### config.mk
export PLATFORM = asap7
export DESIGN_NAME = sr_ctx_ctrl
export DESIGN_NICKNAME = d
export VERILOG_FILES = /design/src/rtl/sr_ctx_ctrl.sv
export SDC_FILE = /design/constraint.sdc
export NUM_CORES = 1
export LEC_CHECK = 0
export ABC_AREA = 1
export BUFFER_PORTS_ARGS = -buffer_cell BUFx3_ASAP7_75t_R
export CAP_MARGIN = 25
export CORE_MARGIN = 1.5
export CORE_UTILIZATION = 30
export CORNER = TC
export CTS_CLUSTER_SIZE = 24
export DETAILED_ROUTE_END_ITERATION = 10
export HOLD_SLACK_MARGIN = 2.0
export PLACE_DENSITY = 0.59
export RECOVER_POWER = 25
export SKIP_LAST_GASP = 1
export SYNTH_ARGS = -nofsm -noshare
export SYNTH_HDL_FRONTEND = slang
export SYNTH_SLANG_ARGS = --single-unit
export TNS_END_PERCENT = 50
### constraint.sdc
# times in ps, capacitances in fF
create_clock -name iw_clk -period 890 [get_ports iw_clk]
set_clock_uncertainty 5 [all_clocks]
set_input_delay 178 -clock iw_clk [delete_from_list [all_inputs] [get_ports iw_clk]]
set_output_delay 178 -clock iw_clk [all_outputs]
set_load 0.5 [all_outputs]
### src/rtl/sr_ctx_ctrl.sv
// Special-register file write-port owner with context save/restore to data memory.
// Save streams every SR out through read port 2; restore reloads them one read at a time.
module sr_ctx_ctrl #(
   parameter int SR_COUNT = 16,
   parameter int ADDR_W   = 4,
   parameter int DATA_W   = 24,
   parameter int MADDR_W  = 24
) (
   input  logic               iw_clk,
   input  logic               iw_rst,
   input  logic               iw_save_start,
   input  logic               iw_restore_start,
   input  logic [MADDR_W-1:0] iw_base_addr,
   input  logic               iw_wb_valid,
   input  logic [ADDR_W-1:0]  iw_wb_addr,
   input  logic [DATA_W-1:0]  iw_wb_data,
   output logic               ow_wb_ready,
   input  logic [ADDR_W-1:0]  iw_pipe_rd_addr2,
   output logic [ADDR_W-1:0]  ow_sr_read_addr2,
   input  logic [DATA_W-1:0]  iw_sr_read_data2,
   output logic               ow_sr_write_enable,
   output logic [ADDR_W-1:0]  ow_sr_write_addr,
   output logic [DATA_W-1:0]  ow_sr_write_data,
   output logic               ow_mem_req_valid,
   output logic               ow_mem_req_we,
   output logic [MADDR_W-1:0] ow_mem_req_addr,
   output logic [DATA_W-1:0]  ow_mem_req_data,
   input  logic               iw_mem_req_ready,
   input  logic               iw_mem_rsp_valid,
   input  logic [DATA_W-1:0]  iw_mem_rsp_data,
   output logic               ow_busy,
   output logic               ow_done
);

   typedef enum logic [2:0] {
      S_IDLE,
      S_SAVE,
      S_RD_REQ,
      S_RD_WAIT,
      S_DONE
   } state_t;

   state_t               state_q, state_d;
   logic [ADDR_W-1:0]    r_idx_q, r_idx_d;
   logic [MADDR_W-1:0]   r_base_q, r_base_d;
   logic                 last_idx;
   logic [MADDR_W-1:0]   req_addr;

   assign last_idx = (r_idx_q == ADDR_W'(SR_COUNT - 1));
   assign req_addr = r_base_q + MADDR_W'(r_idx_q);

   // NOTE: every always_comb output gets a default first so no path leaves it unassigned (no latch).
   always_comb begin
      state_d  = state_q;
      r_idx_d  = r_idx_q;
      r_base_d = r_base_q;
      case (state_q)
         S_IDLE: begin
            // Save wins when both commands arrive together.
            if (iw_save_start) begin
               r_base_d = iw_base_addr;
               r_idx_d  = '0;
               state_d  = S_SAVE;
            end else if (iw_restore_start) begin
               r_base_d = iw_base_addr;
               r_idx_d  = '0;
               state_d  = S_RD_REQ;
            end
         end
         S_SAVE: begin
            if (iw_mem_req_ready) begin
               if (last_idx) state_d = S_DONE;
               else          r_idx_d = r_idx_q + ADDR_W'(1);
            end
         end
         S_RD_REQ: begin
            if (iw_mem_req_ready) state_d = S_RD_WAIT;
         end
         S_RD_WAIT: begin
            if (iw_mem_rsp_valid) begin
               if (last_idx) begin
                  state_d = S_DONE;
               end else begin
                  r_idx_d = r_idx_q + ADDR_W'(1);
                  state_d = S_RD_REQ;
               end
            end
         end
         S_DONE:  state_d = S_IDLE;
         default: state_d = S_IDLE;
      endcase
   end

   // NOTE: sequential state uses non-blocking assignments so all flops update together at the edge.
   always_ff @(posedge iw_clk or posedge iw_rst) begin
      if (iw_rst) begin
         state_q  <= S_IDLE;
         r_idx_q  <= '0;
         r_base_q <= '0;
      end else begin
         state_q  <= state_d;
         r_idx_q  <= r_idx_d;
         r_base_q <= r_base_d;
      end
   end

   always_comb begin
      ow_wb_ready        = (state_q == S_IDLE);
      ow_busy            = (state_q != S_IDLE);
      ow_done            = (state_q == S_DONE);
      ow_sr_read_addr2   = iw_pipe_rd_addr2;
      ow_sr_write_enable = 1'b0;
      ow_sr_write_addr   = iw_wb_addr;
      ow_sr_write_data   = iw_wb_data;
      ow_mem_req_valid   = 1'b0;
      ow_mem_req_we      = 1'b0;
      ow_mem_req_addr    = '0;
      ow_mem_req_data    = '0;
      case (state_q)
         S_IDLE: ow_sr_write_enable = iw_wb_valid;
         S_SAVE: begin
            // Read port 2 feeds the memory write data combinationally.
            ow_sr_read_addr2 = r_idx_q;
            ow_mem_req_valid = 1'b1;
            ow_mem_req_we    = 1'b1;
            ow_mem_req_addr  = req_addr;
            ow_mem_req_data  = iw_sr_read_data2;
         end
         S_RD_REQ: begin
            ow_mem_req_valid = 1'b1;
            ow_mem_req_addr  = req_addr;
         end
         S_RD_WAIT: begin
            ow_sr_write_enable = iw_mem_rsp_valid;
            ow_sr_write_addr   = r_idx_q;
            ow_sr_write_data   = iw_mem_rsp_data;
         end
         default: ;
      endcase
   end

endmodule

==> impl_metrics.csv, run 1 <==
group,metric,value,unit
drt,wl_m2,509,µm
floorplanning,dieHeight,15.6,µm
logic_synthesis,synth_top_area_cell,"DFFASRHQNx1",
hold_path,hold_class,"flop to flop",
floorplanning,die_w,15.6,µm
power,switching_share,0.459,
clock_network,cts-root-buf,"BUFx4",
hold_path,min_from,"r_base_q[16]",
critical_path,rr_worst_depth,7,
logic_synthesis,syn-cell-area,47.7,µm²
timing,max_freq,1340,MHz
logic_synthesis,syn-mean-instance-area,0.113,µm²
timing,setup_violations,0,
clock_network,clkLatencyLatePin,55,ps
cells_and_area,seq_area,11.8,µm²
power,irDropWorstVdd,0.00122,V
critical_path,crit_slowest_cell,"NAND2x1",
clock_network,h-tree-depth,2,
logic_synthesis,yosysMostFrequentCell,"NOR2x1",
drt,m3WireLength,673,µm
drt,vias,4585,
clock_network,clk_pin_slew,21,ps
clock_network,cts-resized-gates,0,
power,p_per_area,6660,mW/mm²
timing,finalSetupTns,0,ps
power,clockPowerShare,0.087,
floorplanning,top_level_ports,197,
cells_and_area,nNetsFinal,739,
floorplanning,start_util,0.306,
critical_path,ff2ff_setup_slack,306,ps
hold_path,hold_depth,2,
logic_synthesis,synth-async-reset-ratio,1.00,
global_route,grt_pass1_wl,2290,µm
logic_synthesis,synth_ff_type,"DFFASRHQNx1",
floorplanning,dieArea,244,µm²
drt,m4_length,126,µm
timing,slew_headroom,0.295,
power,power.switching,0.000207,W
timing,finalHoldViolCount,0,
clock_network,cts_tree,"done",
floorplanning,rows,46,
power,share_comb_of_total_power,0.674,
cells_and_area,final_area,67.6,µm²
drt,drc,0,
critical_path,crit_path_cell_trace,"INVx2, NOR2x2, NAND2x1, NAND2x2, INVx1, AO21x1, NOR2x1, BUFx3",
power,p_seq_frac,0.239,
critical_path,rr_startpoint,"state_q[1]",
logic_synthesis,seq_area_frac_synth,0.246,
drt,postRouteAntennaNets,0,
cells_and_area,syn_to_final_growth,41.6,%
logic_synthesis,synth.distinct_cells,31,
drt,dr.pass1.iters,4,
critical_path,cp-start-kind,"flop",
drt,vias_per_cell,6.37,
place,hpwl,1270,µm
cells_and_area,utilization,0.433,
logic_synthesis,yosys_warnings,1,
critical_path,crit_fanout,54,
timing,finalCritPeriodShare,0.836,
logic_synthesis,ys_top_cells_by_count,"NOR2x1 (74), AO21x1 (66), AND3x1 (63), INVx1 (38), DFFASRHQNx1 (31)",
timing,maxSlewViolCount,0,
hold_path,whs_endpoint,"r_base_q[16]",
clock_network,cts_buffers,5,
power,total_power,0.000450,W
logic_synthesis,synth_top_cell_area_share,0.246,
clock_network,cts_buffer_depth,2,
cells_and_area,final_cells,720,
cells_and_area,fill_cells,848,
critical_path,slowest_delay,84,ps
global_route,grt_pass1_vias,4409,
timing,worstMarginPinSlew,226,ps
timing,rsz0062_at_grt,"false",
logic_synthesis,postSynthCellCount,422,
drt,routedWlPerCell,2.11,µm
global_route,grt_max_degree,55,
power,p_int,0.000243,W
cells_and_area,multiInputGateArea,31.5,µm²
floorplanning,coreArea,156,µm²
critical_path,reg2reg_to,"r_idx_q[0]",
critical_path,cp-end-kind,"output port",
drt,wirelength,1520,µm
place,dp.cells,712,
run,maxCapViolations,0,
drt,highest_layer,"M5",
logic_synthesis,synth_seq_cells,31,
global_route,overflow,0,
clock_network,post-cts-setup-buffers,0,
place,globalplace.congestion,0.594,
critical_path,cp.arrival,561,ps
cells_and_area,antenna_cells,0,
place,place_area,66.6,µm²
clock_network,clock-sinks,31,
critical_path,path_class,"flop to output port",
logic_synthesis,synth.area.top_cells,"DFFASRHQNx1 (25%), NOR2x1 (14%), AO21x1 (12%), AND3x1 (12%), NAND3x1 (5.0%)",
global_route,grt_usage,0.0736,
clock_network,cts_hold_buf,0,
critical_path,critPathRequiredTime,707,ps
timing,period_minus_slack,744,ps
cells_and_area,drive_gt1_frac,0.381,
power,power.leakage,54.3,nW
outcome,status,"completed",
place,io_buffers,196,
drt,detail_route.iter0.violations,97,
-- per-layer routing --
layer / global-route usage / vias to the layer above
M1: - / 1768
M2: 0.142 / 2329
M3: 0.143 / 300
M4: 0.0242 / 188
M5: 0.0525 / 0
M6: 0 / 0
M7: 0 / -
-- sequential cells by signal, summed over array words and instances (netlist names) --
name,flops
r_base_q,24
r_idx_q,4
state_q,3
-- placed cells by master, fill, tap and decap left out, drive strengths merged, types with 3 or more instances in the layout --
cell,n
XNOR2,5
XOR2,3
AND3,63
NAND2,27
OR3,3
NOR2,80
BUF,205
OA21,5
AO21,66
AOI21,16
DFFASRHQN,31
INV,44
TIEHI,31
AND2,8
NAND3,16
OAI21,17
-- power by group through the flow --
stage | sequential (W) | combinational [W] | clock (W)
floorplan | 0.0000924 | 0.000233 | 0
global placement | 0.000109 | 0.000304 | 0
detailed placement | 0.000109 | 0.000306 | 0
CTS | 0.000108 | 0.000307 | 0.0000395
global route | 0.000110 | 0.000320 | 0.0000410
finish | 0.000108 | 0.000304 | 0.0000391
-- how the worst max path moves through the flow --
stage                     startpoint                   to  slack [ps]  cells after the start
final                     state_q[2]  ow_mem_req_addr[17]         146                      8
after global routing      state_q[2]  ow_mem_req_addr[17]         121                      8
after floorplan           r_idx_q[0]  ow_mem_req_addr[16]         416                     10
after global placement    state_q[2]  ow_mem_req_addr[16]         236                      8
after detailed placement  state_q[2]  ow_mem_req_addr[17]         221                      8
after CTS                 state_q[2]  ow_mem_req_addr[17]         160                      8
-- final cells by class --
cell class              count  share of cell area
repair buffers            197               0.254
inverters                  44              0.0300
well taps                  92              0.0397
clock buffers               8              0.0166
tie cells                  31              0.0201
flip-flops and latches     31               0.174
multi-input cells         317               0.466
-- metrics by stage --
stage                     hold WS (ps)  setup WS (ps)
after floorplan                   74.5            416
after global placement            78.8            236
after detailed placement          79.2            221
after CTS                         79.4            160
after global routing              82.4            121
final                             79.7            146
-- worst max-delay path, delay by kind of cell (launching register included) --
kind                   cells  cell delay, ps
AO/OA/AOI/OAI              1              42
buffers and inverters      3             117
flip-flops                 1              71
AND/OR/NAND/NOR            4             249
-- cell families after synthesis --
| logic type | after synthesis | share of synthesized area |
|---|---|---|
| simple gates | 200 | 0.406 |
| compound gates | 108 | 0.224 |
| buf+inv | 73 | 0.0922 |
| flops | 31 | 0.246 |
| xor+xnor | 8 | 0.0269 |
| fa+ha+maj | 1 | 0.00427 |
| other cells | 1 | 0.000916 |
Note: power is estimated with default switching activity, not from simulation.
==> inputs of run 2 (changes only) <==
- PLACE_DENSITY: 0.59 -> 0.61
- clock period: 890 -> 620 ps (I/O delays scaled with it)
==> run 2 against run 1 <==
  * Sequential power rose by 36%
  * Hold slack got worse by 0.40 ps
  * Critical path type unchanged
  * Flip-flop and latch count did not move
  * Non-clock buffer count rose by 2
  * Register-to-register slack got worse by 140 ps
  * First-iteration DRC count fell by 20%
  * Critical endpoint is now ow_mem_req_addr[21]
  * Cell count rose by 0.14%
  * Critical path depth rose by 2
  * Count of clock-buffer cells in the layout fell by 1
  * Utilization barely moved
==> impl_metrics.csv, run 2 (synthesis results as in run 1) <==
group,metric,value,unit
clock_network,h-tree-depth,2,
timing,period_minus_slack,561,ps
cells_and_area,mostFrequentLayoutCells,"BUFx3 (196), NOR2x1 (75), AO21x1 (66), AND3x1 (63), INVx1 (39)",
critical_path,cpMostUsedCell,"NOR2x1",
outcome,status,"completed",
timing,finalSetupTns,0,ps
clock_network,post-cts-setup-buffers,0,
cells_and_area,final_common_cell,"BUFx3",
drt,detail_route.iter0.violations,78,
clock_network,cts_hold_buf,0,
clock_network,clkLatencyLatePin,54,ps
floorplanning,top_level_ports,197,
critical_path,cp-start-kind,"flop",
floorplanning,rows,46,
clock_network,cts-resized-gates,0,
cells_and_area,largest_register_ffs,24,
floorplanning,coreArea,156,µm²
drt,wl_m2,497,µm
drt,wirelength,1510,µm
power,power.leakage,54.1,nW
clock_network,cts_tree,"done",
power,p_seq_frac,0.230,
drt,postRouteAntennaNets,0,
timing,setup_violations,0,
timing,worstMarginPinSlew,230,ps
cells_and_area,reg.largest.list,"r_base_q x24, r_idx_q x4, state_q x3",
floorplanning,start_util,0.306,
drt,vias,4506,
power,switching_share,0.464,
cells_and_area,antenna_cells,0,
power,p_int,0.000342,W
drt,routedWlPerCell,2.09,µm
timing,rsz0062_at_grt,"false",
clock_network,clock-sinks,31,
clock_network,cts_buffer_depth,2,
global_route,overflow,0,
drt,m4_length,108,µm
clock_network,cts_buffers,5,
global_route,grt_pass1_vias,4400,
critical_path,path_class,"flop to output port",
critical_path,slowest_delay,103,ps
timing,finalHoldViolCount,0,
clock_network,cts-root-buf,"BUFx4",
place,dp.cells,714,
power,share_comb_of_total_power,0.698,
power,clockPowerShare,0.072,
global_route,grt_pass1_wl,2280,µm
power,irDropWorstVdd,0.00215,V
critical_path,crit_slowest_cell,"DFFASRHQNx1",
run,maxCapViolations,0,
drt,dr.pass1.iters,4,
critical_path,crit_path_cell_trace,"NOR2x1, FAx1, INVx1, NAND3x2, INVx2, OAI21x1, NOR2x1, NAND3x1, AOI21x1, BUFx3",
hold_path,hold_class,"flop to flop",
place,hpwl,1270,µm
cells_and_area,nNetsFinal,741,
place,globalplace.congestion,0.564,
floorplanning,dieHeight,15.6,µm
cells_and_area,final_cells,721,
timing,maxSlewViolCount,0,
critical_path,crit_fanout,9,
timing,finalCritPeriodShare,0.905,
global_route,grt_usage,0.0726,
cells_and_area,utilization,0.432,
power,total_power,0.000638,W
cells_and_area,largest_register,"r_base_q",
power,power.switching,0.000296,W
critical_path,cp.arrival,432,ps
cells_and_area,syn_to_final_growth,41.5,%
power,p_per_area,9450,mW/mm²
floorplanning,die_w,15.6,µm
drt,m3WireLength,705,µm
drt,drc,0,
cells_and_area,drive_gt1_frac,0.382,
clock_network,clk_pin_slew,20,ps
critical_path,critPathRequiredTime,491,ps
timing,slew_headroom,0.282,
global_route,grt_max_degree,54,
timing,max_freq,1780,MHz
place,io_buffers,196,
floorplanning,dieArea,244,µm²
critical_path,cp-end-kind,"output port",
drt,vias_per_cell,6.25,
==> run 2: changes by cell type in the layout (fill, tap and decap cells not counted), sizes merged <==
| cell | before | now |
|---|---|---|
| BUF | 205 | 206 |
==> run 2: path summary, 6_finish.rpt <==
kind                         startpoint                   to  slack (ps)  depth (start not counted)
min in group asynchronous        iw_rst          r_base_q[9]         110                          3
min                        r_base_q[16]         r_base_q[16]          79                          2
max in group asynchronous        iw_rst         r_base_q[14]         466                          3
min reg2reg                r_base_q[16]         r_base_q[16]          79                          2
max                          r_idx_q[0]  ow_mem_req_addr[21]          59                         10
max reg2reg                  state_q[1]           r_idx_q[0]         162                          8
==> run 2: power by group through the flow <==
stage / combinational [W] / clock (W) / sequential [W]
after floorplan: 0.000334 / 0 / 0.000133
after detailed placement: 0.000449 / 0 / 0.000149
after global placement: 0.000446 / 0 / 0.000149
final: 0.000445 / 0.0000460 / 0.000147
after global routing: 0.000469 / 0.0000487 / 0.000151
after CTS: 0.000450 / 0.0000469 / 0.000148
==> run 2: stage by stage <==
| stage | cell area, µm² | setup slack, ps | hold WS [ps] |
|---|---|---|---|
| 6_report | 67.6 | 58.6 | 79.3 |
| 5_1_grt | 67.6 | 34.6 | 80.4 |
| 4_1_cts | 67.7 | 55.8 | 79.7 |
| 3_5_place_dp | 66.8 | 117 | 79.8 |
| 3_3_place_gp | 66.8 | 124 | 79.1 |
| 2_1_floorplan | 49.1 | 200 | 74.5 |
==> run 2: critical path, delay by kind of cell, from the launching register on <==
| kind | cells | cell delay [ps] |
|---|---|---|
| compound gates | 2 | 50 |
| fa+ha+maj | 1 | 31 |
| buf+inv | 3 | 57 |
| flops | 1 | 103 |
| simple gates | 4 | 134 |
==> run 2: layout make-up <==
| class | instances | area [µm²] |
|---|---|---|
| Clock buffer | 7 | 0.889 |
| Inverter | 44 | 2.03 |
| Tie cell | 31 | 1.36 |
| Fill cell | 880 | 88.7 |
| Timing Repair Buffer | 199 | 17.4 |
| Tap cell | 92 | 2.68 |
| Sequential cell | 31 | 11.8 |
| Multi-Input combinational cell | 317 | 31.5 |
==> run 2: metal layers <==
layer  up-vias  share of wire  track usage
M7           -              0            0
M4         178          0.072       0.0236
M6           0              0            0
M1        1771              -            -
M3         283           0.47        0.148
M2        2274           0.33        0.137
M5           0           0.13       0.0473
==> inputs of run 3 (changes only) <==
- CAP_MARGIN: 25 -> 20
- PLACE_DENSITY: 0.61 -> default
- PLACE_DENSITY_LB_ADDON: default -> 0.15
==> run 3 against run 2 <==
  * Via count barely moved
  * First-iteration DRC count is 1.3% higher
  * Die area stayed put
  * Highest routed layer unchanged
  * Largest power group unchanged
  * Clock power is 2% lower
  * Sequential power about the same
  * Cell area unchanged
  * Non-clock buffer count unchanged
==> impl_metrics.csv, run 3 (synthesis results as in run 1) <==
group,metric,value,unit
power,p_int,0.000339,W
drt,wirelength,1490,µm
critical_path,crit_path_cell_trace,"NOR2x1, FAx1, INVx1, NAND3x2, INVx2, OAI21x1, NOR2x1, NAND3x1, AOI21x1, BUFx3",
timing,holdWs,78.8,ps
critical_path,crit_fanout,9,
clock_network,cts-resized-gates,0,
global_route,grt.m3_usage,0.144,
clock_network,clkLatencyLatePin,55,ps
cells_and_area,reg.largest.list,"r_base_q x24, r_idx_q x4, state_q x3",
cells_and_area,largest_register,"r_base_q",
clock_network,post-cts-setup-buffers,0,
critical_path,path_class,"flop to output port",
place,globalplace.congestion,0.538,
clock_network,cts_tree,"done",
global_route,overflow,0,
global_route,busiest_layer,"M3",
power,power.switching,0.000298,W
cells_and_area,fill_cells,878,
cells_and_area,nNetsFinal,741,
critical_path,cp-start-kind,"flop",
power,p_seq_frac,0.234,
floorplanning,dieHeight,15.6,µm
global_route,grt_usage,0.0726,
timing,maxSlewViolCount,0,
clock_network,cts-root-buf,"BUFx4",
place,io_buffers,196,
global_route,grt_max_degree,54,
critical_path,slowest_delay,104,ps
critical_path,critPathRequiredTime,491,ps
power,power.leakage,54.1,nW
global_route,use_m4,0.0247,
timing,rsz0062_at_grt,"false",
floorplanning,dieArea,244,µm²
global_route,grt_pass1_vias,4449,
outcome,status,"completed",
power,switching_share,0.468,
drt,vias,4510,
floorplanning,rows,46,
global_route,grtUsagem2,0.144,
cells_and_area,mostFrequentLayoutCells,"BUFx3 (197), NOR2x1 (75), AO21x1 (66), AND3x1 (63), INVx1 (39)",
drt,detail_route.iter0.violations,79,
timing,finalSetupTns,0,ps
clock_network,cts_buffers,5,
cells_and_area,antenna_cells,0,
clock_network,clk_pin_slew,21,ps
timing,period_minus_slack,565,ps
timing,finalCritPeriodShare,0.911,
drt,drc,0,
global_route,grt_pass1_wl,2300,µm
timing,max_freq,1770,MHz
timing,finalHoldViolCount,0,
floorplanning,top_level_ports,197,
cells_and_area,largest_register_ffs,24,
cells_and_area,syn_to_final_growth,41.5,%
critical_path,cp-end-kind,"output port",
cells_and_area,drive_gt1_frac,0.383,
critical_path,cpMostUsedCell,"NOR2x1",
drt,dr.pass1.iters,3,
floorplanning,die_w,15.6,µm
drt,postRouteAntennaNets,0,
clock_network,h-tree-depth,2,
timing,setup_violations,0,
run,maxCapViolations,0,
clock_network,cts_buffer_depth,2,
floorplanning,coreArea,156,µm²
timing,slew_headroom,0.307,
critical_path,cp.arrival,436,ps
power,p_per_area,9430,mW/mm²
power,share_comb_of_total_power,0.695,
critical_path,crit_slowest_cell,"DFFASRHQNx1",
drt,routedWlPerCell,2.07,µm
clock_network,clock-sinks,31,
clock_network,cts_hold_buf,0,
timing,worstMarginPinSlew,222,ps
cells_and_area,final_common_cell,"BUFx3",
floorplanning,start_util,0.306,
drt,vias_per_cell,6.25,
place,hpwl,1250,µm
hold_path,hold_class,"flop to flop",
power,clockPowerShare,0.071,
power,irDropWorstVdd,0.00170,V
run 3: cell count changes in the layout (fill, tap and decap cells not counted):
cell,before,now
BUFx3,196,197
INVx4,1,2
BUFx8,1,0
run 3: final timing paths:
path / from / to / slack (ps) / cells after the start
min in group asynchronous: iw_rst / r_base_q[6] / 107 / 3
worst min-delay path: r_base_q[17] / r_base_q[17] / 79 / 2
worst max register to register: state_q[1] / r_idx_q[2] / 170 / 7
worst min register to register: r_base_q[17] / r_base_q[17] / 79 / 2
worst max-delay path: r_idx_q[0] / ow_mem_req_addr[21] / 55 / 10
max in group asynchronous: iw_rst / r_base_q[2] / 468 / 3
run 3: metrics by stage:
step                 util  setup WS, ps  area [µm²]  instances  total power (W)
floorplan               -           200        49.1        452         0.000466
global route        0.432          38.0        67.6        722         0.000670
finish              0.432          55.3        67.6        722         0.000637
global placement    0.427           123        66.8        714         0.000597
detailed placement  0.427           117        66.8        714         0.000600
CTS                 0.433          53.4        67.7        722         0.000646
run 3: layout make-up:
class	instances	area, µm²	share of cell area
clock inverter	1	0.0875	0.00129
inverter	44	2.03	0.0300
multi-input combinational	317	31.5	0.466
timing repair buffer	199	17.4	0.257
sequential	31	11.8	0.174
tie	31	1.36	0.0201
clock buffer	7	0.787	0.0117
tap	92	2.68	0.0397
run 3: metal layers:
layer | vias up | wire (µm)
M7 | - | 0
M6 | 0 | 0
M5 | 0 | 172
M4 | 153 | 121
M3 | 297 | 671
M2 | 2288 | 527
M1 | 1772 | -
run 3: power by group through the flow:
stage	Clock, W	Sequential, W	Combinational (W)
CTS	0.0000464	0.000150	0.000450
global route	0.0000483	0.000153	0.000469
finish	0.0000449	0.000149	0.000443
detailed placement	0	0.000151	0.000448
global placement	0	0.000151	0.000446
floorplan	0	0.000133	0.000334
run 3: worst max-delay path: cells and delay by family (launching register included):
| kind | cells | cell delay, ps |
|---|---|---|
| fa+ha+maj | 1 | 31 |
| simple gates | 4 | 133 |
| flops | 1 | 104 |
| compound gates | 2 | 52 |
| buf+inv | 3 | 58 |
